===== src/rtl/i2c_bus_arbiter.sv =====
// i2c_bus_arbiter: N-way arbiter for a shared open-drain I2C bus.
// Round-robin or fixed-priority winner selection, an enforced idle gap
// between owners, and wired-AND gating of every master's SCL/SDA drive so
// that only the current owner can pull the bus low.
// Optional build macro ARBITER_WATCHDOG_EN adds a hold-time watchdog that
// revokes an over-long grant, pulses timeout_o and locks the offender out
// until it drops its request.
module i2c_bus_arbiter #(
    parameter int REQUEST_COUNT   = 2,
    parameter int PRIORITY_MODE   = 0,
    parameter int GAP_CYCLES      = 4,
    parameter int MAX_HOLD_CYCLES = 1_000_000,
    localparam int IW = (REQUEST_COUNT > 1) ? $clog2(REQUEST_COUNT) : 1
) (
    input  logic                     clock_i,
    input  logic                     reset_i,
    input  logic [REQUEST_COUNT-1:0] request_i,
    output logic [REQUEST_COUNT-1:0] grant_o,
    output logic [IW-1:0]            grant_index_o,
    output logic                     busy_o,
    input  logic [REQUEST_COUNT-1:0] scl_output_in_i,
    input  logic [REQUEST_COUNT-1:0] sda_output_in_i,
    output logic                     scl_output_o,
    output logic                     sda_output_o,
    output logic                     timeout_o
);

    typedef enum logic [1:0] {
        ST_IDLE  = 2'd0,
        ST_GRANT = 2'd1,
        ST_GAP   = 2'd2
    } state_t;

    // Last gap-counter value before returning to IDLE (unused when GAP_CYCLES = 0).
    localparam logic [15:0] GAP_LAST = (GAP_CYCLES == 0) ? 16'd0 : 16'(GAP_CYCLES - 1);

    state_t                   state_q, state_d;
    logic [REQUEST_COUNT-1:0] grant_q, grant_d;
    logic [IW-1:0]            index_q, index_d;
    logic                     busy_q, busy_d;
    logic [IW-1:0]            ptr_q, ptr_d;
    logic [15:0]              gap_q, gap_d;

    logic [REQUEST_COUNT-1:0] lockout;
    logic [REQUEST_COUNT-1:0] eligible;
    logic                     found_any, found_hi, win_found;
    logic [IW-1:0]            idx_any, idx_hi, win_idx, ptr_next;
    logic [REQUEST_COUNT-1:0] win_onehot;
    logic                     owner_requesting;

`ifdef ARBITER_WATCHDOG_EN
    localparam logic [31:0] HOLD_LAST = 32'(MAX_HOLD_CYCLES - 1);

    logic [31:0]              hold_q, hold_d;
    logic [REQUEST_COUNT-1:0] lock_q, lock_d;
    logic                     timeout_q, timeout_d;

    assign lockout   = lock_q;
    assign timeout_o = timeout_q;
`else
    assign lockout   = '0;
    assign timeout_o = 1'b0;
`endif

    assign eligible         = request_i & ~lockout;
    assign owner_requesting = |(request_i & grant_q);

    // Winner selection: lowest eligible index overall, and lowest eligible
    // index at or above the round-robin pointer (wrap falls back to the former).
    always_comb begin
        found_any = 1'b0;
        found_hi  = 1'b0;
        idx_any   = '0;
        idx_hi    = '0;
        for (int i = REQUEST_COUNT - 1; i >= 0; i--) begin
            if (eligible[i]) begin
                found_any = 1'b1;
                idx_any   = IW'(i);
                if (i >= int'(ptr_q)) begin
                    found_hi = 1'b1;
                    idx_hi   = IW'(i);
                end
            end
        end
        win_found = found_any;
        if (PRIORITY_MODE == 1) begin
            win_idx = idx_any;
        end else begin
            win_idx = found_hi ? idx_hi : idx_any;
        end
        ptr_next = (win_idx == IW'(REQUEST_COUNT - 1)) ? '0 : win_idx + 1'b1;
        for (int i = 0; i < REQUEST_COUNT; i++) begin
            win_onehot[i] = (win_idx == IW'(i));
        end
    end

    // Next-state logic: IDLE arbitrates, GRANT holds until release (or
    // watchdog revoke), GAP enforces the idle interval between owners.
    always_comb begin
        state_d = state_q;
        grant_d = grant_q;
        index_d = index_q;
        busy_d  = busy_q;
        ptr_d   = ptr_q;
        gap_d   = gap_q;
`ifdef ARBITER_WATCHDOG_EN
        hold_d    = hold_q;
        lock_d    = lock_q & request_i;
        timeout_d = 1'b0;
`endif
        case (state_q)
            ST_IDLE: begin
                if (win_found) begin
                    grant_d = win_onehot;
                    index_d = win_idx;
                    busy_d  = 1'b1;
                    ptr_d   = ptr_next;
                    state_d = ST_GRANT;
`ifdef ARBITER_WATCHDOG_EN
                    hold_d  = '0;
`endif
                end
            end
            ST_GRANT: begin
                if (!owner_requesting) begin
                    grant_d = '0;
                    busy_d  = 1'b0;
                    gap_d   = '0;
                    state_d = (GAP_CYCLES == 0) ? ST_IDLE : ST_GAP;
                end
`ifdef ARBITER_WATCHDOG_EN
                else if (hold_q == HOLD_LAST) begin
                    // Revoke: the owner is still requesting, so lock it out.
                    lock_d    = lock_d | grant_q;
                    timeout_d = 1'b1;
                    grant_d   = '0;
                    busy_d    = 1'b0;
                    gap_d     = '0;
                    state_d   = (GAP_CYCLES == 0) ? ST_IDLE : ST_GAP;
                end else begin
                    hold_d = hold_q + 32'd1;
                end
`endif
            end
            ST_GAP: begin
                if (gap_q == GAP_LAST) begin
                    state_d = ST_IDLE;
                end else begin
                    gap_d = gap_q + 16'd1;
                end
            end
            default: state_d = ST_IDLE;
        endcase
    end

    // State and output registers; reset drops any grant immediately.
    always_ff @(posedge clock_i or posedge reset_i) begin
        if (reset_i) begin
            state_q <= ST_IDLE;
            grant_q <= '0;
            index_q <= '0;
            busy_q  <= 1'b0;
            ptr_q   <= '0;
            gap_q   <= '0;
        end else begin
            state_q <= state_d;
            grant_q <= grant_d;
            index_q <= index_d;
            busy_q  <= busy_d;
            ptr_q   <= ptr_d;
            gap_q   <= gap_d;
        end
    end

`ifdef ARBITER_WATCHDOG_EN
    // Watchdog hold counter, lockout mask and timeout pulse.
    always_ff @(posedge clock_i or posedge reset_i) begin
        if (reset_i) begin
            hold_q    <= '0;
            lock_q    <= '0;
            timeout_q <= 1'b0;
        end else begin
            hold_q    <= hold_d;
            lock_q    <= lock_d;
            timeout_q <= timeout_d;
        end
    end
`endif

    assign grant_o       = grant_q;
    assign grant_index_o = index_q;
    assign busy_o        = busy_q;

    // Per-master drive gating: a master without the grant is forced released.
    logic [REQUEST_COUNT-1:0] scl_drive, sda_drive;
    for (genvar gi = 0; gi < REQUEST_COUNT; gi++) begin : g_gate
        assign scl_drive[gi] = scl_output_in_i[gi] | ~grant_q[gi];
        assign sda_drive[gi] = sda_output_in_i[gi] | ~grant_q[gi];
    end

    assign scl_output_o = &scl_drive;
    assign sda_output_o = &sda_drive;

endmodule


===== config.mk =====
export PLATFORM = asap7
export DESIGN_NAME = i2c_bus_arbiter
export DESIGN_NICKNAME = d
export VERILOG_FILES = /design/src/rtl/i2c_bus_arbiter.sv
export SDC_FILE = /design/constraint.sdc
export NUM_CORES = 1
export LEC_CHECK = 0
export ABC_CLOCK_PERIOD_IN_PS = 715
export BUFFER_PORTS_ARGS = -buffer_cell BUFx4_ASAP7_75t_R
export CORE_MARGIN = 3
export CORE_UTILIZATION = 45
export CORNER = TC
export DETAILED_ROUTE_END_ITERATION = 7
export GPL_ROUTABILITY_DRIVEN = 1
export GPL_TIMING_DRIVEN = 0
export PLACE_DENSITY = 0.65
export SLEW_MARGIN = 20
export SYNTH_ARGS = -nofsm -noshare
export SYNTH_HDL_FRONTEND = slang
export SYNTH_SLANG_ARGS = --single-unit
export TNS_END_PERCENT = 100

===== constraint.sdc =====
# times in ps, capacitances in fF
create_clock -name clock_i -period 715 [get_ports clock_i]
set_input_delay 35.75 -clock clock_i [delete_from_list [all_inputs] [get_ports clock_i]]
set_output_delay 35.75 -clock clock_i [all_outputs]
set_load 1 [all_outputs]

===== asap7_excerpts/config.mk =====
# Excerpt of asap7/config.mk
# The design's config.mk overrides what is set with ?=.
export DONT_USE_CELLS          = *x1p*_ASAP7* *xp*_ASAP7*
export DONT_USE_CELLS          += SDF* ICG*
export IO_PLACER_H             ?= M4
export IO_PLACER_V             ?= M5
export PLACE_DENSITY ?= 0.60
export MIN_ROUTING_LAYER       ?= M2
export MIN_CLK_ROUTING_LAYER   ?= M4
export MAX_ROUTING_LAYER       ?= M7

===== asap7_excerpts/tech.lef =====
# Excerpt of asap7/lef/asap7_tech_1x_201209.lef
LAYER M1
  TYPE ROUTING ;
  DIRECTION VERTICAL ;
  PITCH 0.036 ;
  WIDTH 0.018 ;
END M1
LAYER M2
  TYPE ROUTING ;
  DIRECTION HORIZONTAL ;
  WIDTH 0.018 ;
  PITCH 0.045 0.036 ;
END M2
LAYER M3
  TYPE ROUTING ;
  DIRECTION VERTICAL ;
  PITCH 0.036 ;
  WIDTH 0.018 ;
END M3
LAYER M4
  TYPE ROUTING ;
  DIRECTION HORIZONTAL ;
  PITCH 0.048 ;
  WIDTH 0.024 ;
END M4
LAYER M5
  TYPE ROUTING ;
  DIRECTION VERTICAL ;
  PITCH 0.048 ;
  WIDTH 0.024 ;
END M5
LAYER M6
  TYPE ROUTING ;
  DIRECTION HORIZONTAL ;
  PITCH 0.064 ;
  WIDTH 0.032 ;
END M6
LAYER M7
  TYPE ROUTING ;
  DIRECTION VERTICAL ;
  PITCH 0.064 ;
  WIDTH 0.032 ;
  TYPE ROUTING ;
  DIRECTION VERTICAL ;
END M7
# Excerpt of asap7/lef/asap7sc7p5t_28_R_1x_220121a.lef
SITE asap7sc7p5t
  CLASS CORE ;
  SIZE 0.054 BY 0.270 ;
END asap7sc7p5t

===== asap7_excerpts/setRC.tcl =====
# Excerpt of asap7/setRC.tcl
# Resistance in kohm and capacitance in fF, per um of wire. Final timing uses extracted values instead.
set_layer_rc -layer M2 -resistance 4.62311E-02 -capacitance 1.84542E-01
set_layer_rc -layer M3 -resistance 3.63251E-02 -capacitance 1.53955E-01
set_layer_rc -layer M4 -resistance 2.03083E-02 -capacitance 1.89434E-01
set_layer_rc -layer M5 -resistance 1.93005E-02 -capacitance 1.71593E-01
set_layer_rc -layer M6 -resistance 1.18619E-02 -capacitance 1.76146E-01
set_layer_rc -layer M7 -resistance 1.25311E-02 -capacitance 1.47030E-01
set_wire_rc -signal -resistance 3.23151E-02 -capacitance 1.73323E-01
set_wire_rc -clock -resistance 5.13971E-02 -capacitance 1.44549E-01

===== asap7_excerpts/cells.lib =====
/* An excerpt, not the whole library; the values are those that the flow read. It holds, for a
   selection of cell families, the type with the most total area after synthesis of run 1. It also
   covers part of the worst setup path after synthesis of run 1. Some of that path's arcs have their
   delay table, in full. Further tables are examples, with their first few index points only. All
   files have the units and conditions of the first. Everything else is left out. */
/* asap7/lib/NLDM/asap7sc7p5t_INVBUF_RVT_TT_nldm_220122.lib.gz */
library (asap7sc7p5t_INVBUF_RVT_TT_nldm_211120) {
  delay_model : table_lookup;
  capacitive_load_unit (1,ff);
  leakage_power_unit : "1pW";
  time_unit : "1ps";
  voltage_unit : "1V";
  nom_temperature : 25;
  nom_voltage : 0.7;
  operating_conditions (PVT_0P7V_25C) {
    process : 1;
    temperature : 25;
    voltage : 0.7;
  }
  lu_table_template (delay_template_7x7_x1) {
    variable_1 : input_net_transition;
    variable_2 : total_output_net_capacitance;
  }
  cell (BUFx3_ASAP7_75t_R) {
    area : 0.08748;
    pin (Y) {
      direction : output;
      function : "A";
      max_capacitance : 92.16;
      timing () {
        related_pin : "A";
        timing_sense : positive_unate;
        timing_type : combinational;
        cell_fall (delay_template_7x7_x1) {
          index_1 ("5, 10, 20, 40, 80, 160, 320");
          index_2 ("1.44, 2.88, 5.76, 11.52, 23.04, 46.08, 92.16");
          values ( \
            "16.6395, 18.8667, 22.6254, 29.2754, 41.9648, 67.0208, 116.975", \
            "18.3329, 20.5664, 24.3236, 30.9962, 43.6936, 68.7655, 118.733", \
            "22.0225, 24.2364, 27.9728, 34.4761, 47.1618, 72.2073, 122.171", \
            "28.2286, 30.5576, 34.4179, 41.1153, 53.6814, 78.6843, 128.637", \
            "36.802, 39.3076, 43.3931, 50.3196, 63.009, 88.0221, 137.98", \
            "48.5232, 51.374, 55.7983, 62.9923, 75.8811, 100.929, 150.946", \
            "64.3952, 67.6884, 72.6856, 80.5673, 93.6845, 118.575, 168.232" \
          );
        }
      }
    }
    pin (A) {
      direction : input;
      capacitance : 0.62959;
      rise_capacitance : 0.62959;
      fall_capacitance : 0.629566;
    }
  }
}
/* asap7/lib/NLDM/asap7sc7p5t_OA_RVT_TT_nldm_211120.lib.gz */
library (asap7sc7p5t_OA_RVT_TT_nldm_211120) {
  cell (OAI21x1_ASAP7_75t_R) {
    area : 0.11664;
    leakage_power () {
      value : 140.085;
    }
    pin (Y) {
      direction : output;
      function : "(!A1 * !A2) + (!B)";
      max_capacitance : 46.08;
    }
    pin (A1) {
      direction : input;
      capacitance : 1.1124;
      rise_capacitance : 1.1124;
      fall_capacitance : 1.09705;
    }
    pin (A2) {
      direction : input;
      capacitance : 0.952497;
      rise_capacitance : 0.952497;
      fall_capacitance : 0.952422;
    }
    pin (B) {
      direction : input;
      capacitance : 1.25069;
      rise_capacitance : 1.24855;
      fall_capacitance : 1.25069;
    }
  }
}
/* asap7/lib/NLDM/asap7sc7p5t_SEQ_RVT_TT_nldm_220123.lib */
library (asap7sc7p5t_SEQ_RVT_TT_nldm_220123) {
  power_lut_template (passive_power_template_7x1) {
    variable_1 : input_transition_time;
  }
  cell (DFFASRHQNx1_ASAP7_75t_R) {
    area : 0.37908;
    leakage_power () {
      value : 288.555;
    }
    pin (QN) {
      direction : output;
      function : "IQN";
      max_capacitance : 46.08;
    }
    pin (CLK) {
      direction : input;
      capacitance : 0.462899;
      rise_capacitance : 0.462899;
      fall_capacitance : 0.461096;
      internal_power () {
        when : "(!D * !RESETN * !SETN * !QN)";
        rise_power (passive_power_template_7x1) {
          index_1 ("5, 10, 20");
          values ( \
            "0.267014, 0.264108, 0.259228" \
          );
        }
      }
    }
    pin (D) {
      direction : input;
      capacitance : 0.561679;
      rise_capacitance : 0.561679;
      fall_capacitance : 0.558755;
    }
    pin (RESETN) {
      direction : input;
      capacitance : 0.73979;
      rise_capacitance : 0.73979;
      fall_capacitance : 0.737324;
    }
    pin (SETN) {
      direction : input;
      capacitance : 1.07945;
      rise_capacitance : 1.07724;
      fall_capacitance : 1.07945;
    }
    ff (IQN,IQNN) {
      clear : "!SETN";
      clocked_on : "CLK";
      next_state : "!D";
      preset : "!RESETN";
    }
  }
}
/* asap7/lib/NLDM/asap7sc7p5t_SIMPLE_RVT_TT_nldm_211120.lib.gz */
library (asap7sc7p5t_SIMPLE_RVT_TT_nldm_211120) {
  lu_table_template (delay_template_7x7_x1) {
    variable_1 : input_net_transition;
    variable_2 : total_output_net_capacitance;
  }
  power_lut_template (power_template_7x7_x1) {
    variable_1 : input_transition_time;
    variable_2 : total_output_net_capacitance;
  }
  cell (OR3x1_ASAP7_75t_R) {
    area : 0.08748;
    leakage_power () {
      value : 98.7865;
    }
    pin (Y) {
      direction : output;
      function : "(A) + (B) + (C)";
      max_capacitance : 46.08;
      internal_power () {
        related_pin : "C";
        rise_power (power_template_7x7_x1) {
          index_1 ("5, 10");
          index_2 ("0.72, 1.44");
          values ( \
            "0.0965984, 0.10064", \
            "0.0930368, 0.0970033" \
          );
        }
      }
    }
    pin (A) {
      direction : input;
      capacitance : 0.591509;
      rise_capacitance : 0.591509;
      fall_capacitance : 0.589412;
    }
    pin (B) {
      direction : input;
      capacitance : 0.553062;
      rise_capacitance : 0.541743;
      fall_capacitance : 0.553062;
    }
    pin (C) {
      direction : input;
      capacitance : 0.553348;
      rise_capacitance : 0.540973;
      fall_capacitance : 0.553348;
    }
  }
  cell (OR5x1_ASAP7_75t_R) {
    area : 0.11664;
    pin (Y) {
      direction : output;
      function : "(A) + (B) + (C) + (D) + (E)";
      max_capacitance : 46.08;
      timing () {
        related_pin : "E";
        timing_sense : positive_unate;
        timing_type : combinational;
        cell_fall (delay_template_7x7_x1) {
          index_1 ("5, 10, 20, 40, 80, 160, 320");
          index_2 ("0.72, 1.44, 2.88, 5.76, 11.52, 23.04, 46.08");
          values ( \
            "45.4282, 49.9858, 57.2298, 69.0952, 89.6148, 127.793, 202.651", \
            "46.5301, 51.051, 58.3369, 70.1981, 90.7104, 128.885, 203.747", \
            "48.4148, 52.9409, 60.2208, 72.0801, 92.6114, 130.787, 205.631", \
            "51.6454, 56.1852, 63.4548, 75.3126, 95.836, 134.026, 208.878", \
            "56.4926, 61.1164, 68.4875, 80.4544, 101.062, 139.182, 214.048", \
            "62.7173, 67.5539, 75.1443, 87.3886, 108.389, 146.953, 221.826", \
            "71.0968, 76.2651, 84.3625, 97.1768, 118.579, 157.382, 232.573" \
          );
        }
      }
    }
    pin (A) {
      direction : input;
      capacitance : 0.516661;
      rise_capacitance : 0.516661;
      fall_capacitance : 0.515297;
    }
    pin (B) {
      direction : input;
      capacitance : 0.469667;
      rise_capacitance : 0.458156;
      fall_capacitance : 0.469667;
    }
    pin (C) {
      direction : input;
      capacitance : 0.468006;
      rise_capacitance : 0.456165;
      fall_capacitance : 0.468006;
    }
    pin (D) {
      direction : input;
      capacitance : 0.468636;
      rise_capacitance : 0.457041;
      fall_capacitance : 0.468636;
    }
    pin (E) {
      direction : input;
      capacitance : 0.505944;
      rise_capacitance : 0.493509;
      fall_capacitance : 0.505944;
    }
  }
}

### Word level (Yosys, flattened, before mapping)

Cells that the tools add are included.

* flip-flop bits (word level): 23
* input port bits: 8
* output and inout port bits: 7
* logic and storage cells: 56

* add/subtract/negate cells: 2
* order comparisons: 1
* equality and inequality tests: 7
* mux-type cells: 22
* bitwise operators: 8
* reductions and logical operators: 10

Operators with widths (count)
* 16-bit 2-to-1 mux: 2
* 16-bit case mux with 2 select lines: 1
* 16-bit by 1-bit adder with 16-bit output (second input constant): 1
* 16-bit by 2-bit == test with 1-bit output (second input constant): 1
* 1-bit 2-to-1 mux: 11
* 2-bit 2-to-1 mux: 5
* 3-bit AND reduction: 3
* 2-bit inequality test (second input constant): 4
* 2-bit case mux with 3 select lines: 1
* 2-bit AND reduction: 3
* 1-bit bitwise OR: 4
* 2-bit case mux with 2 select lines: 1
* 2-bit nonzero test: 2
* 1-bit inverter: 3
* 2-bit AND: 1
* 2-bit by 1-bit == test with 1-bit output (second input constant): 1
* 2-bit == test (second input constant): 1
* 2-bit logical NOT: 1
* 1-bit case mux with 2 select lines: 1
* 2-bit OR reduction: 1
* 1-bit adder (second input constant): 1
* 1-bit >= comparator (first input constant): 1

### Longest topological paths before layout

Gate-level depths: netlist of run 1.

* word-level depth: 7
* mapped depth: 7
* depth with buffers taken out: 5

### Worst setup path after synthesis of run 1

No wires, ideal clock.

* path kind: register to register
* from: reg gap_q[4]
* to: reg gap_q[15]
* library setup time: 27.9 ps
* arrival: 298.5 ps
* required time: 687.1 ps
* path slack: 388.6 ps
* stages on the path, launching flop included: 7
* path buffers: 1
* path through: DFFASRHQNx1 OR5x1 OR5x1 BUFx3 OR5x1 OR3x1 OAI21x1

* longest elaborated chain between the ends: 3
* elaborated cells between the ends (all ways): 6
* those cells by class: 1 x add/sub; 2 x eq/ne; 2 x mux; 1 x reduce/logical

Ends and longest elaborated chain
* start: declaration: line 42 `logic [15:0] gap_q, gap_d;`
* start signal: assignment: line 171 `gap_q <= gap_d;`
* 16-bit by 1-bit adder with 16-bit output or 16-bit by 2-bit == test with 1-bit output (tied branches): line 149, 146
* 16-bit 2-to-1 mux or 2-bit inequality test (tied branches)
* 16-bit case mux with 2 select lines or 3-bit AND reduction (tied branches)

Several ways; a longest one is shown, not always the timed one. The select of a mux whose other input is x is not followed.
A chain may end at the register's enable or synchronous reset.

### Worst setup path in the final report of run 1

* from: reg gap_q[2]
* to: reg gap_q[15]

Same word-level chain as after synthesis.

### Cells and area after synthesis of run 1, for the excerpt's cell types

Instances and area
* DFFASRHQNx1: count 23, area of all instances 8.719 um2
* OR3x1: count 13, area of all instances 1.137 um2
* OAI21x1: count 9, area of all instances 1.050 um2
* OR5x1: count 3, area of all instances 0.350 um2
* BUFx3: count 2, area of all instances 0.175 um2
* types not in the excerpt (26): count 87, area of all instances 7.727 um2
* total: count 137, area of all instances 19.158 um2

### Slew, load and delay along the worst setup path after synthesis of run 1

No wires, ideal clock.

* path kind: register to register
* launch clock arrival: 0.0 ps

Arc by arc
* DFFASRHQNx1: arc CLK to QN, transitions rise to fall, slew at the input 0.0 ps, output load 3.65 fF, arc delay 69.1 ps, output arrival 69.1 ps
* OR5x1: arc E to Y, transitions fall to fall, slew at the input 43.1 ps, output load 2.04 fF, arc delay 59.6 ps, output arrival 128.7 ps
* OR5x1: arc E to Y, transitions fall to fall, slew at the input 26.0 ps, output load 0.63 fF, arc delay 48.8 ps, output arrival 177.5 ps
* BUFx3: arc A to Y, transitions fall to fall, slew at the input 15.7 ps, output load 5.16 fF, arc delay 25.6 ps, output arrival 203.1 ps
* OR5x1: arc E to Y, transitions fall to fall, slew at the input 16.2 ps, output load 1.51 fF, arc delay 52.6 ps, output arrival 255.7 ps
* OR3x1: arc C to Y, transitions fall to fall, slew at the input 22.3 ps, output load 1.25 fF, arc delay 34.2 ps, output arrival 289.9 ps
* OAI21x1: arc B to Y, transitions fall to rise, slew at the input 15.9 ps, output load 0.56 fF, arc delay 8.6 ps, output arrival 298.5 ps

* arrival: 298.5 ps
* required time: 687.1 ps
* path slack: 388.6 ps

==> results of run 1 <==
## cell usage in the layout, fill, tap and decap left out, drive strengths merged, types with 2 or more instances in the layout
master / instances
DFFASRHQN: 23
TIEHI: 23
BUF: 23
INV: 20
OR3: 13
AO21: 11
AND3: 9
OAI21: 9
AND2: 6
NOR2: 5
OA211: 4
OR4: 3
OR5: 3
OA21: 3
AND4: 3
NAND2: 2
NOR3: 2
AOI21: 2
AO32: 2
OA22: 2
## flip-flops by register name, summed over array words and instances, names as in the netlist
signal,cells
gap_q,16
grant_o,2
state_q,2
busy_o,1
grant_index_o,1
ptr_q,1
## path summary, 6_finish.rpt
path,depth (start not counted),from,end,slack [ps]
setup / recovery,6,gap_q[2],gap_q[15],375
hold / removal,3,request_i[1],ptr_q,31
setup reg to reg,6,gap_q[2],gap_q[15],375
hold reg to reg,1,ptr_q,ptr_q,59
max in group asynchronous,2,reset_i,gap_q[3],644
min in group asynchronous,2,reset_i,busy_o,37
## per-stage QoR
stage               power (mW)  utilization, %  hold slack [ps]
finish                  0.0486            57.7             31.0
global route            0.0504            57.7             30.4
CTS                     0.0492            57.7             30.0
detailed placement      0.0280            56.6             62.3
global placement        0.0280            56.6             60.0
floorplan               0.0266               -             57.7
## routing by layer
metal	part of all wire, %	global-route usage [%]	vias to the layer above
M1	-	-	537
M2	37	6.49	752
M3	50	5.88	70
M4	7.0	0.802	18
M5	6.0	1.32	0
M6	0	0	0
M7	0	0	-
## logic make-up after synthesis
kind of cell	count (synthesis)	synth area share, %
AND/OR/NAND/NOR	47	23.4
flip-flops	23	45.5
buffers and inverters	26	7.00
AO/OA/AOI/OAI	38	22.8
XOR/XNOR	1	0.837
other	2	0.457
## cell type report
| class | count | area share (%) |
|---|---|---|
| Multi-Input combinational cell | 86 | 38.8 |
| Sequential cell | 23 | 37.6 |
| Tap cell | 46 | 5.78 |
| Timing Repair Buffer | 13 | 5.72 |
| Tie cell | 24 | 4.52 |
| Inverter | 20 | 3.77 |
| Buffer | 6 | 2.01 |
| Clock buffer | 4 | 1.82 |
## worst min-delay path: stages
cell     delay, ps
BUFx4           21
AND3x1          32
AOI21x1         12
## power groups by stage
stage	clock network, mW	registers [mW]	logic [mW]
floorplan	0	0.0249	0.00169
global placement	0	0.0250	0.00301
detailed placement	0	0.0250	0.00301
CTS	0.0222	0.0240	0.00302
global route	0.0231	0.0240	0.00328
finish	0.0216	0.0240	0.00306
==> results.sh, run 1 <==
export IMPL_critPathMaxStageDelay_ps=83
export IMPL_p_leak_nw=19.4
export IMPL_cts_path_max_buffers=2
export IMPL_regArea_um2=8.72
export IMPL_via_per_inst=6.20
export IMPL_postRouteAntennaNets=0
export IMPL_io_pins=15
export IMPL_peakVddDrop_uv=746
export IMPL_via_count=1377
export IMPL_async_flop_share_pct=100
export IMPL_yosysMostFrequentCell="DFFASRHQNx1"
export IMPL_setup_violations=0
export IMPL_fin_setup_tns_ps=0
export IMPL_ys_warn_count=1
export IMPL_fmax_mhz=2940
export IMPL_final_net_count=185
export IMPL_wl_m3_um=184
export IMPL_pre_cts_ws_ps=376
export IMPL_crit_chain="OR5x1, OR5x1, BUFx3, OR5x1, OR3x1, OAI21x1"
export IMPL_drv_cap=0
export IMPL_first_pass_iters=2
export IMPL_endpoint_kind="flop"
export IMPL_fin_area_um2=23.2
export IMPL_p_int_uw=35.3
export IMPL_p_seq_share_pct=49.4
export IMPL_synth_cell_type_count=31
export IMPL_synth_cells=137
export IMPL_p_sw_uw=13.4
export IMPL_htreeDepth=1
export IMPL_cts_root_buf="BUFx2"
export IMPL_grt_max_degree=24
export IMPL_yosysSeqAreaShare_pct=45.5
export IMPL_dp_cells=218
export IMPL_period_share_pct=47.6
export IMPL_cp_slowest_cell="DFFASRHQNx1"
export IMPL_crit_fanout=9
export IMPL_clock_latency_ps=49
export IMPL_wl_m2_um=135
export IMPL_hold_buffers=0
export IMPL_port_buffers=13
export IMPL_dp_hpwl_um=286
export IMPL_drv_slew=0
export IMPL_synthTopCellsByArea="DFFASRHQNx1 46%, OR3x1 5.9%, OAI21x1 5.5%, AO21x1 4.6%, INVx1 4.6%"
export IMPL_timing_slew_headroom_pct=39.4
export IMPL_worst_ep_required_time_ps=745
export IMPL_drc_errors=0
export IMPL_worstMarginPinSlew_ps=194
export IMPL_finalNonFillerCells=222
export IMPL_critPathLaunchType="flop"
export IMPL_rsz0062_at_grt="false"
export IMPL_grt_pass1_vias=1269
export IMPL_numCtsBuffers=3
export IMPL_outcome="finished, final reports clean"
export IMPL_drive_above_1_share_pct=23.9
export IMPL_synth_seq_cells=23
export IMPL_grt_pass1_wl_um=611
export IMPL_cp_top_family="simple AND/OR/NAND/NOR gates"
export IMPL_worst_path_most_repeated_cell="OR5x1"
export IMPL_multiInputGateArea_um2=9.01
export IMPL_placed_area_um2=22.8
export IMPL_cts_sinks=23
export IMPL_nFillCells=229
export IMPL_combPwrFrac_pct=6.3
export IMPL_critPathBufInv=1
export IMPL_hold_path_class="input pin to flop"
export IMPL_insertedDiodeCount=0
export IMPL_start_util_pct=47.6
export IMPL_wirelength_um=369
export IMPL_cp_arrival_ps=370
export IMPL_yosysTopAreaCell="DFFASRHQNx1"
export IMPL_dieHeight_um=12.5
export IMPL_die_w_um=12.5
export IMPL_clk_pin_slew_ps=39
export IMPL_cts_resized=0
export IMPL_crit_type="flop to flop"
export IMPL_hold_viol_final=0
export IMPL_wl_per_cell_um=1.66
export IMPL_yosys_most_used_dff="DFFASRHQNx1"
export IMPL_grt_overflow=0
export IMPL_syn_area_um2=19.2
export IMPL_timing_final_ws_setup_ps=375
export IMPL_grt_usage_pct=2.99
export IMPL_skew_ps=4.50
export IMPL_power_density_mw_per_mm2=2100
export IMPL_clockPowerShare_pct=44.3
export IMPL_syn_to_final_growth_pct=21.2
export IMPL_dieArea_um2=157
export IMPL_synthTopCellsByCount="23 x DFFASRHQNx1, 20 x INVx1, 13 x OR3x1"
export IMPL_m4_length_um=26
export IMPL_rows=23
export IMPL_period_minus_slack_ps=340
export IMPL_drt_iter0_markers=27
export IMPL_yosysTopAreaCellShare_pct=45.5
export IMPL_core_um2=40.2
export IMPL_avgSynthCellArea_um2=0.140
export IMPL_gp_congestion=0.487
export IMPL_switching_share_pct=27.5
export IMPL_postCtsSetupBuffers=0
export IMPL_cts_tree="built"
(Power assumes the default switching activity.)
==> run 2, diff against run 1 <==
--- a/config.mk
+++ b/config.mk
@@ -5,7 +5,7 @@
 export SDC_FILE = /design/constraint.sdc
 export NUM_CORES = 1
 export LEC_CHECK = 0
-export ABC_CLOCK_PERIOD_IN_PS = 715
+export ABC_CLOCK_PERIOD_IN_PS = 280
 export BUFFER_PORTS_ARGS = -buffer_cell BUFx4_ASAP7_75t_R
 export CORE_MARGIN = 3
 export CORE_UTILIZATION = 45
@@ -13,7 +13,7 @@
 export DETAILED_ROUTE_END_ITERATION = 7
 export GPL_ROUTABILITY_DRIVEN = 1
 export GPL_TIMING_DRIVEN = 0
-export PLACE_DENSITY = 0.65
+export PLACE_DENSITY = 0.68
 export SLEW_MARGIN = 20
 export SYNTH_ARGS = -nofsm -noshare
 export SYNTH_HDL_FRONTEND = slang
==> constraint.sdc (replaced) <==
# times in ps, capacitances in fF
create_clock -name clock_i -period 280 [get_ports clock_i]
set_input_delay 14 -clock clock_i [delete_from_list [all_inputs] [get_ports clock_i]]
set_output_delay 14 -clock clock_i [all_outputs]
set_load 1 [all_outputs]
==> run 2 against run 1 <==
The flow now finishes with violations (setup timing). Utilization increased by 5.0 points. Via count increased by 8.2%. Sequential share of layout area decreased by 3.0 points. Flip-flop and latch count unchanged. Design area increased by 8.7%. Clock power increased by 100%. Critical path type unchanged. Critical endpoint unchanged. Highest routed layer unchanged.
==> results.sh, run 2 (synthesized netlist as in run 1, its figures left out) <==
export IMPL_drt_iter0_markers=35
export IMPL_largest_register="gap_q"
export IMPL_rrSetupSlack_ps=-27
export IMPL_grt_max_degree=24
export IMPL_grt_pass1_wl_um=648
export IMPL_via_count=1490
export IMPL_crit_fanout=5
export IMPL_dieArea_um2=157
export IMPL_dp_hpwl_um=296
export IMPL_p_leak_nw=24.3
export IMPL_largest_register_ff_count=16
export IMPL_drc_errors=0
export IMPL_crit_type="flop to flop"
export IMPL_worst_ep_required_time_ps=311
export IMPL_wirelength_um=409
export IMPL_skew_ps=5.29
export IMPL_hold_path_class="input pin to flop"
export IMPL_start_util_pct=47.6
export IMPL_via_per_inst=6.16
export IMPL_drv_cap=0
export IMPL_clk_pin_slew_ps=38
export IMPL_fin_setup_tns_ps=-92.6
export IMPL_period_share_pct=110
export IMPL_cts_path_max_buffers=2
export IMPL_port_buffers=13
export IMPL_outcome="finished with violations"
export IMPL_fmax_mhz=3250
export IMPL_period_minus_slack_ps=307
export IMPL_insertedDiodeCount=0
export IMPL_pre_cts_ws_ps=-50.9
export IMPL_final_net_count=205
export IMPL_r2r_start="gap_q[0]"
export IMPL_dieHeight_um=12.5
export IMPL_timing_final_ws_setup_ps=-27.3
export IMPL_grt_overflow=0
export IMPL_whs_path_depth=3
export IMPL_critPathLaunchType="flop"
export IMPL_peakVddDrop_uv=1850
export IMPL_violations="setup timing"
export IMPL_first_pass_iters=3
export IMPL_cts_tree="built"
export IMPL_rsz0062_at_grt="true"
export IMPL_setup_violations=9
export IMPL_reg2reg_depth=5
export IMPL_cp_arrival_ps=338
export IMPL_power_density_mw_per_mm2=4490
export IMPL_postRouteAntennaNets=0
export IMPL_min_delay_worst_endpoint="ptr_q"
export IMPL_rows=23
export IMPL_drv_slew=0
export IMPL_cts_root_buf="BUFx2"
export IMPL_grt_usage_pct=3.21
export IMPL_grt_pass1_vias=1360
export IMPL_r2r_end="gap_q[15]"
export IMPL_dp_cells=218
export IMPL_numCtsBuffers=3
export IMPL_io_pins=15
export IMPL_hold_buffers=0
export IMPL_wl_per_cell_um=1.69
export IMPL_die_w_um=12.5
export IMPL_gp_congestion=0.477
export IMPL_timing_slew_headroom_pct=37.6
export IMPL_worstMarginPinSlew_ps=200
export IMPL_hold_viol_final=0
export IMPL_finalNonFillerCells=242
export IMPL_core_um2=40.2
export IMPL_holdCritStartpoint="request_i[1]"
export IMPL_syn_to_final_growth_pct=31.7
export IMPL_endpoint_kind="flop"
export IMPL_drive_above_1_share_pct=33.2
export IMPL_htreeDepth=1
export IMPL_clock_latency_ps=50
export IMPL_cts_sinks=23
export IMPL_final_cell_mix="23 x DFFASRHQNx1, 23 x TIEHIx1, 21 x BUFx3"
-- run 2: changes by cell type in the layout (fill, tap and decap cells not counted), sizes merged --
cell	delta
BUF	+20
-- run 2: final cells by class --
class,instances,area [um2]
Buffer,5,0.467
Clock buffer,4,0.292
Fill cell,218,15.0
Inverter,20,0.875
Multi-Input combinational cell,86,9.20
Sequential cell,23,8.72
Tap cell,46,1.34
Tie cell,24,1.05
Timing Repair Buffer,34,3.28
-- run 2: critical path: stages, from the launching register on --
cell	delay [ps]
DFFASRHQNx1	81
OR5x1	50
OR5x1	63
OR5x1	51
OR3x1	34
OAI21x1	9
-- run 2: routing by layer --
metal | global-route usage (%) | wire (um) | up-vias
M1 | - | - | 577
M2 | 5.98 | 138 | 825
M3 | 7.00 | 219 | 72
M4 | 1.29 | 29 | 16
M5 | 1.21 | 21 | 0
M6 | 0 | 0 | 0
M7 | 0 | 0 | -
-- run 2: worst max-delay path by stage --
stage / from / to / slack (ps) / depth (start not counted)
5_1_grt: gap_q[0] / gap_q[15] / -33 / 5
3_5_place_dp: gap_q[0] / gap_q[15] / -51 / 6
6_report: gap_q[0] / gap_q[15] / -27 / 5
4_1_cts: gap_q[0] / gap_q[15] / -34 / 6
3_3_place_gp: gap_q[0] / gap_q[15] / -49 / 6
2_1_floorplan: gap_q[0] / gap_q[15] / -37 / 6
-- run 2: timing repair --
action | in CTS | in global routing
setup endpoints to repair | 12 | 13
pin swaps | 7 | 11
cloned | 1 | 0
setup buffers | 14 | 6
resized for setup | 4 | 4
-- run 2: per-stage QoR --
step	utilization [%]	hold WS [ps]	instance area, um2	power, mW
after floorplan	-	38.3	20.2	0.0680
after global placement	56.8	60.8	22.9	0.0714
after detailed placement	56.8	61.5	22.9	0.0714
after CTS	61.3	8.71	24.7	0.114
after global routing	62.7	7.09	25.2	0.119
final	62.7	8.73	25.2	0.113
-- run 2: where the power goes --
part           switching [mW]  total [mW]  internal [mW]
registers                   0      0.0613         0.0613
logic                 0.00519     0.00788        0.00267
clock network          0.0294      0.0441         0.0146
==> run 3, diff against run 2 <==
--- a/config.mk
+++ b/config.mk
@@ -7,6 +7,7 @@
 export LEC_CHECK = 0
 export ABC_CLOCK_PERIOD_IN_PS = 280
 export BUFFER_PORTS_ARGS = -buffer_cell BUFx4_ASAP7_75t_R
+export CORE_ASPECT_RATIO = 0.8
 export CORE_MARGIN = 3
 export CORE_UTILIZATION = 45
 export CORNER = TC
==> run 3 against run 2 <==
The flow still finishes with violations (setup timing). First-iteration DRC count fell by 29%. Flip-flop and latch count did not move. Global-route usage barely moved. Via count rose by 2.1%. Clock power rose by 29%. Clock skew rose by 0.46 ps. Fmax fell by 1.8%. Worst hold slack got worse by 0.50 ps. Die area rose by 0.31%. Combinational power fell by 2%. Critical path depth rose by 1. Largest cell class unchanged.
==> results.sh, run 3 (synthesized netlist as in run 1, its figures left out) <==
export IMPL_via_count=1522
export IMPL_gp_congestion=0.503
export IMPL_period_minus_slack_ps=313
export IMPL_htreeDepth=1
export IMPL_cts_path_max_buffers=2
export IMPL_critPathBufInv=1
export IMPL_first_pass_iters=3
export IMPL_postRouteAntennaNets=0
export IMPL_endpoint_kind="flop"
export IMPL_dieHeight_um=11.8
export IMPL_crit_type="flop to flop"
export IMPL_hold_path_class="input pin to flop"
export IMPL_grt_max_degree=24
export IMPL_outcome="finished with violations"
export IMPL_crit_fanout=4
export IMPL_syn_to_final_growth_pct=30.4
export IMPL_cts_root_buf="BUFx2"
export IMPL_wirelength_um=412
export IMPL_port_buffers=13
export IMPL_fin_util_pct=64.0
export IMPL_start_util_pct=49.0
export IMPL_worst_path_most_repeated_cell="OR5x1"
export IMPL_fmax_mhz=3200
export IMPL_clk_pin_slew_ps=41
export IMPL_rsz0062_at_grt="true"
export IMPL_insertedDiodeCount=0
export IMPL_period_share_pct=112
export IMPL_numCtsBuffers=3
export IMPL_rows=20
export IMPL_worst_ep_required_time_ps=312
export IMPL_dp_hpwl_um=291
export IMPL_die_w_um=13.3
export IMPL_timing_final_ws_setup_ps=-32.9
export IMPL_skew_ps=5.75
export IMPL_critPathLaunchType="flop"
export IMPL_grt_overflow=0
export IMPL_pre_cts_ws_ps=-51.3
export IMPL_grt_pass1_wl_um=653
export IMPL_cp_slowest_cell="DFFASRHQNx1"
export IMPL_peakVddDrop_uv=2170
export IMPL_fin_setup_tns_ps=-202
export IMPL_dieArea_um2=157
export IMPL_drt_iter0_markers=25
export IMPL_core_um2=39.1
export IMPL_io_pins=15
export IMPL_largest_register="gap_q"
export IMPL_drv_cap=0
export IMPL_wl_per_cell_um=1.76
export IMPL_fin_hold_ws_ps=8.23
export IMPL_via_per_inst=6.50
export IMPL_cts_sinks=23
export IMPL_p_leak_nw=24.2
export IMPL_hold_buffers=0
export IMPL_largest_register_ff_count=16
export IMPL_drv_slew=0
export IMPL_final_net_count=203
export IMPL_final_cell_mix="23 x DFFASRHQNx1, 23 x TIEHIx1, 20 x INVx1"
export IMPL_worstMarginPinSlew_ps=190
export IMPL_drive_above_1_share_pct=32.0
export IMPL_grt_pass1_vias=1395
export IMPL_critPathMaxStageDelay_ps=71
export IMPL_cp_top_family="simple AND/OR/NAND/NOR gates"
export IMPL_grt_usage_pct=3.16
export IMPL_crit_chain="BUFx3, OR5x1, OR5x1, OR5x1, OR3x1, OAI21x1"
export IMPL_clock_latency_ps=51
export IMPL_cp_arrival_ps=345
export IMPL_cts_tree="built"
export IMPL_violations="setup timing"
export IMPL_timing_slew_headroom_pct=40.5
export IMPL_finalPower_uw=126
export IMPL_setup_violations=11
export IMPL_drc_errors=0
export IMPL_hold_viol_final=0
export IMPL_power_density_mw_per_mm2=5030
-- run 3: cell types whose count changed in the layout (fill, tap and decap cells not counted) --
cell / previous run / this run
BUFx10: 0 / 1
AND2x2: 5 / 4
BUFx3: 21 / 18
NOR2x2: 1 / 0
AND2x4: 1 / 2
NOR2x1: 4 / 5
-- run 3: layer usage --
metal | vias up | routed length, um | track usage [%]
M7 | - | 0 | 0
M6 | 0 | 0 | 0
M1 | 573 | - | -
M3 | 101 | 207 | 6.24
M5 | 2 | 17 | 0.989
M2 | 828 | 142 | 6.70
M4 | 18 | 46 | 1.42
-- run 3: repair_timing --
action                                  4_1_cts  5_1_grt
resized for setup                             6        1
endpoints found under the hold margin         0        0
pin swaps                                    10        5
setup buffers                                16        2
gates cloned                                  1        0
endpoints found under the setup margin       12       14
-- run 3: path summary, 6_finish.rpt --
check | cells after the start | slack, ps | to | startpoint
min in group asynchronous | 2 | 13 | grant_index_o | reset_i
max in group asynchronous | 2 | 235 | gap_q[10] | reset_i
max | 6 | -33 | gap_q[15] | gap_q[0]
max reg2reg | 6 | -33 | gap_q[15] | gap_q[0]
min reg2reg | 1 | 58 | gap_q[15] | gap_q[15]
min | 3 | 8 | ptr_q | request_i[1]
-- run 3: worst min-delay path: stages --
cell and delay, ps:
BUFx4 21, AND3x1 32, AOI21x1 11
-- run 3: cell type report --
type	instances	area [um2]
well taps	40	1.17
plain buffers	5	0.452
tie cells	24	1.05
fillers	216	14.1
multi-input cells	86	9.20
clock buffers	4	0.423
inverters	20	0.875
repair buffers	32	3.11
flip-flops and latches	23	8.72
-- run 3: power by group --
part | switching, mW | internal [mW] | total [mW]
logic | 0.00506 | 0.00267 | 0.00775
registers | 0 | 0.0613 | 0.0613
clock network | 0.0307 | 0.0261 | 0.0567
total | 0.0357 | 0.0900 | 0.126
-- run 3: through the flow --
| stage | cells | area (um2) |
|---|---|---|
| final | 234 | 25.0 |
| after global routing | 234 | 25.0 |
| after global placement | 212 | 22.7 |
| after CTS | 233 | 24.8 |
| after detailed placement | 212 | 22.7 |
| after floorplan | 159 | 20.2 |
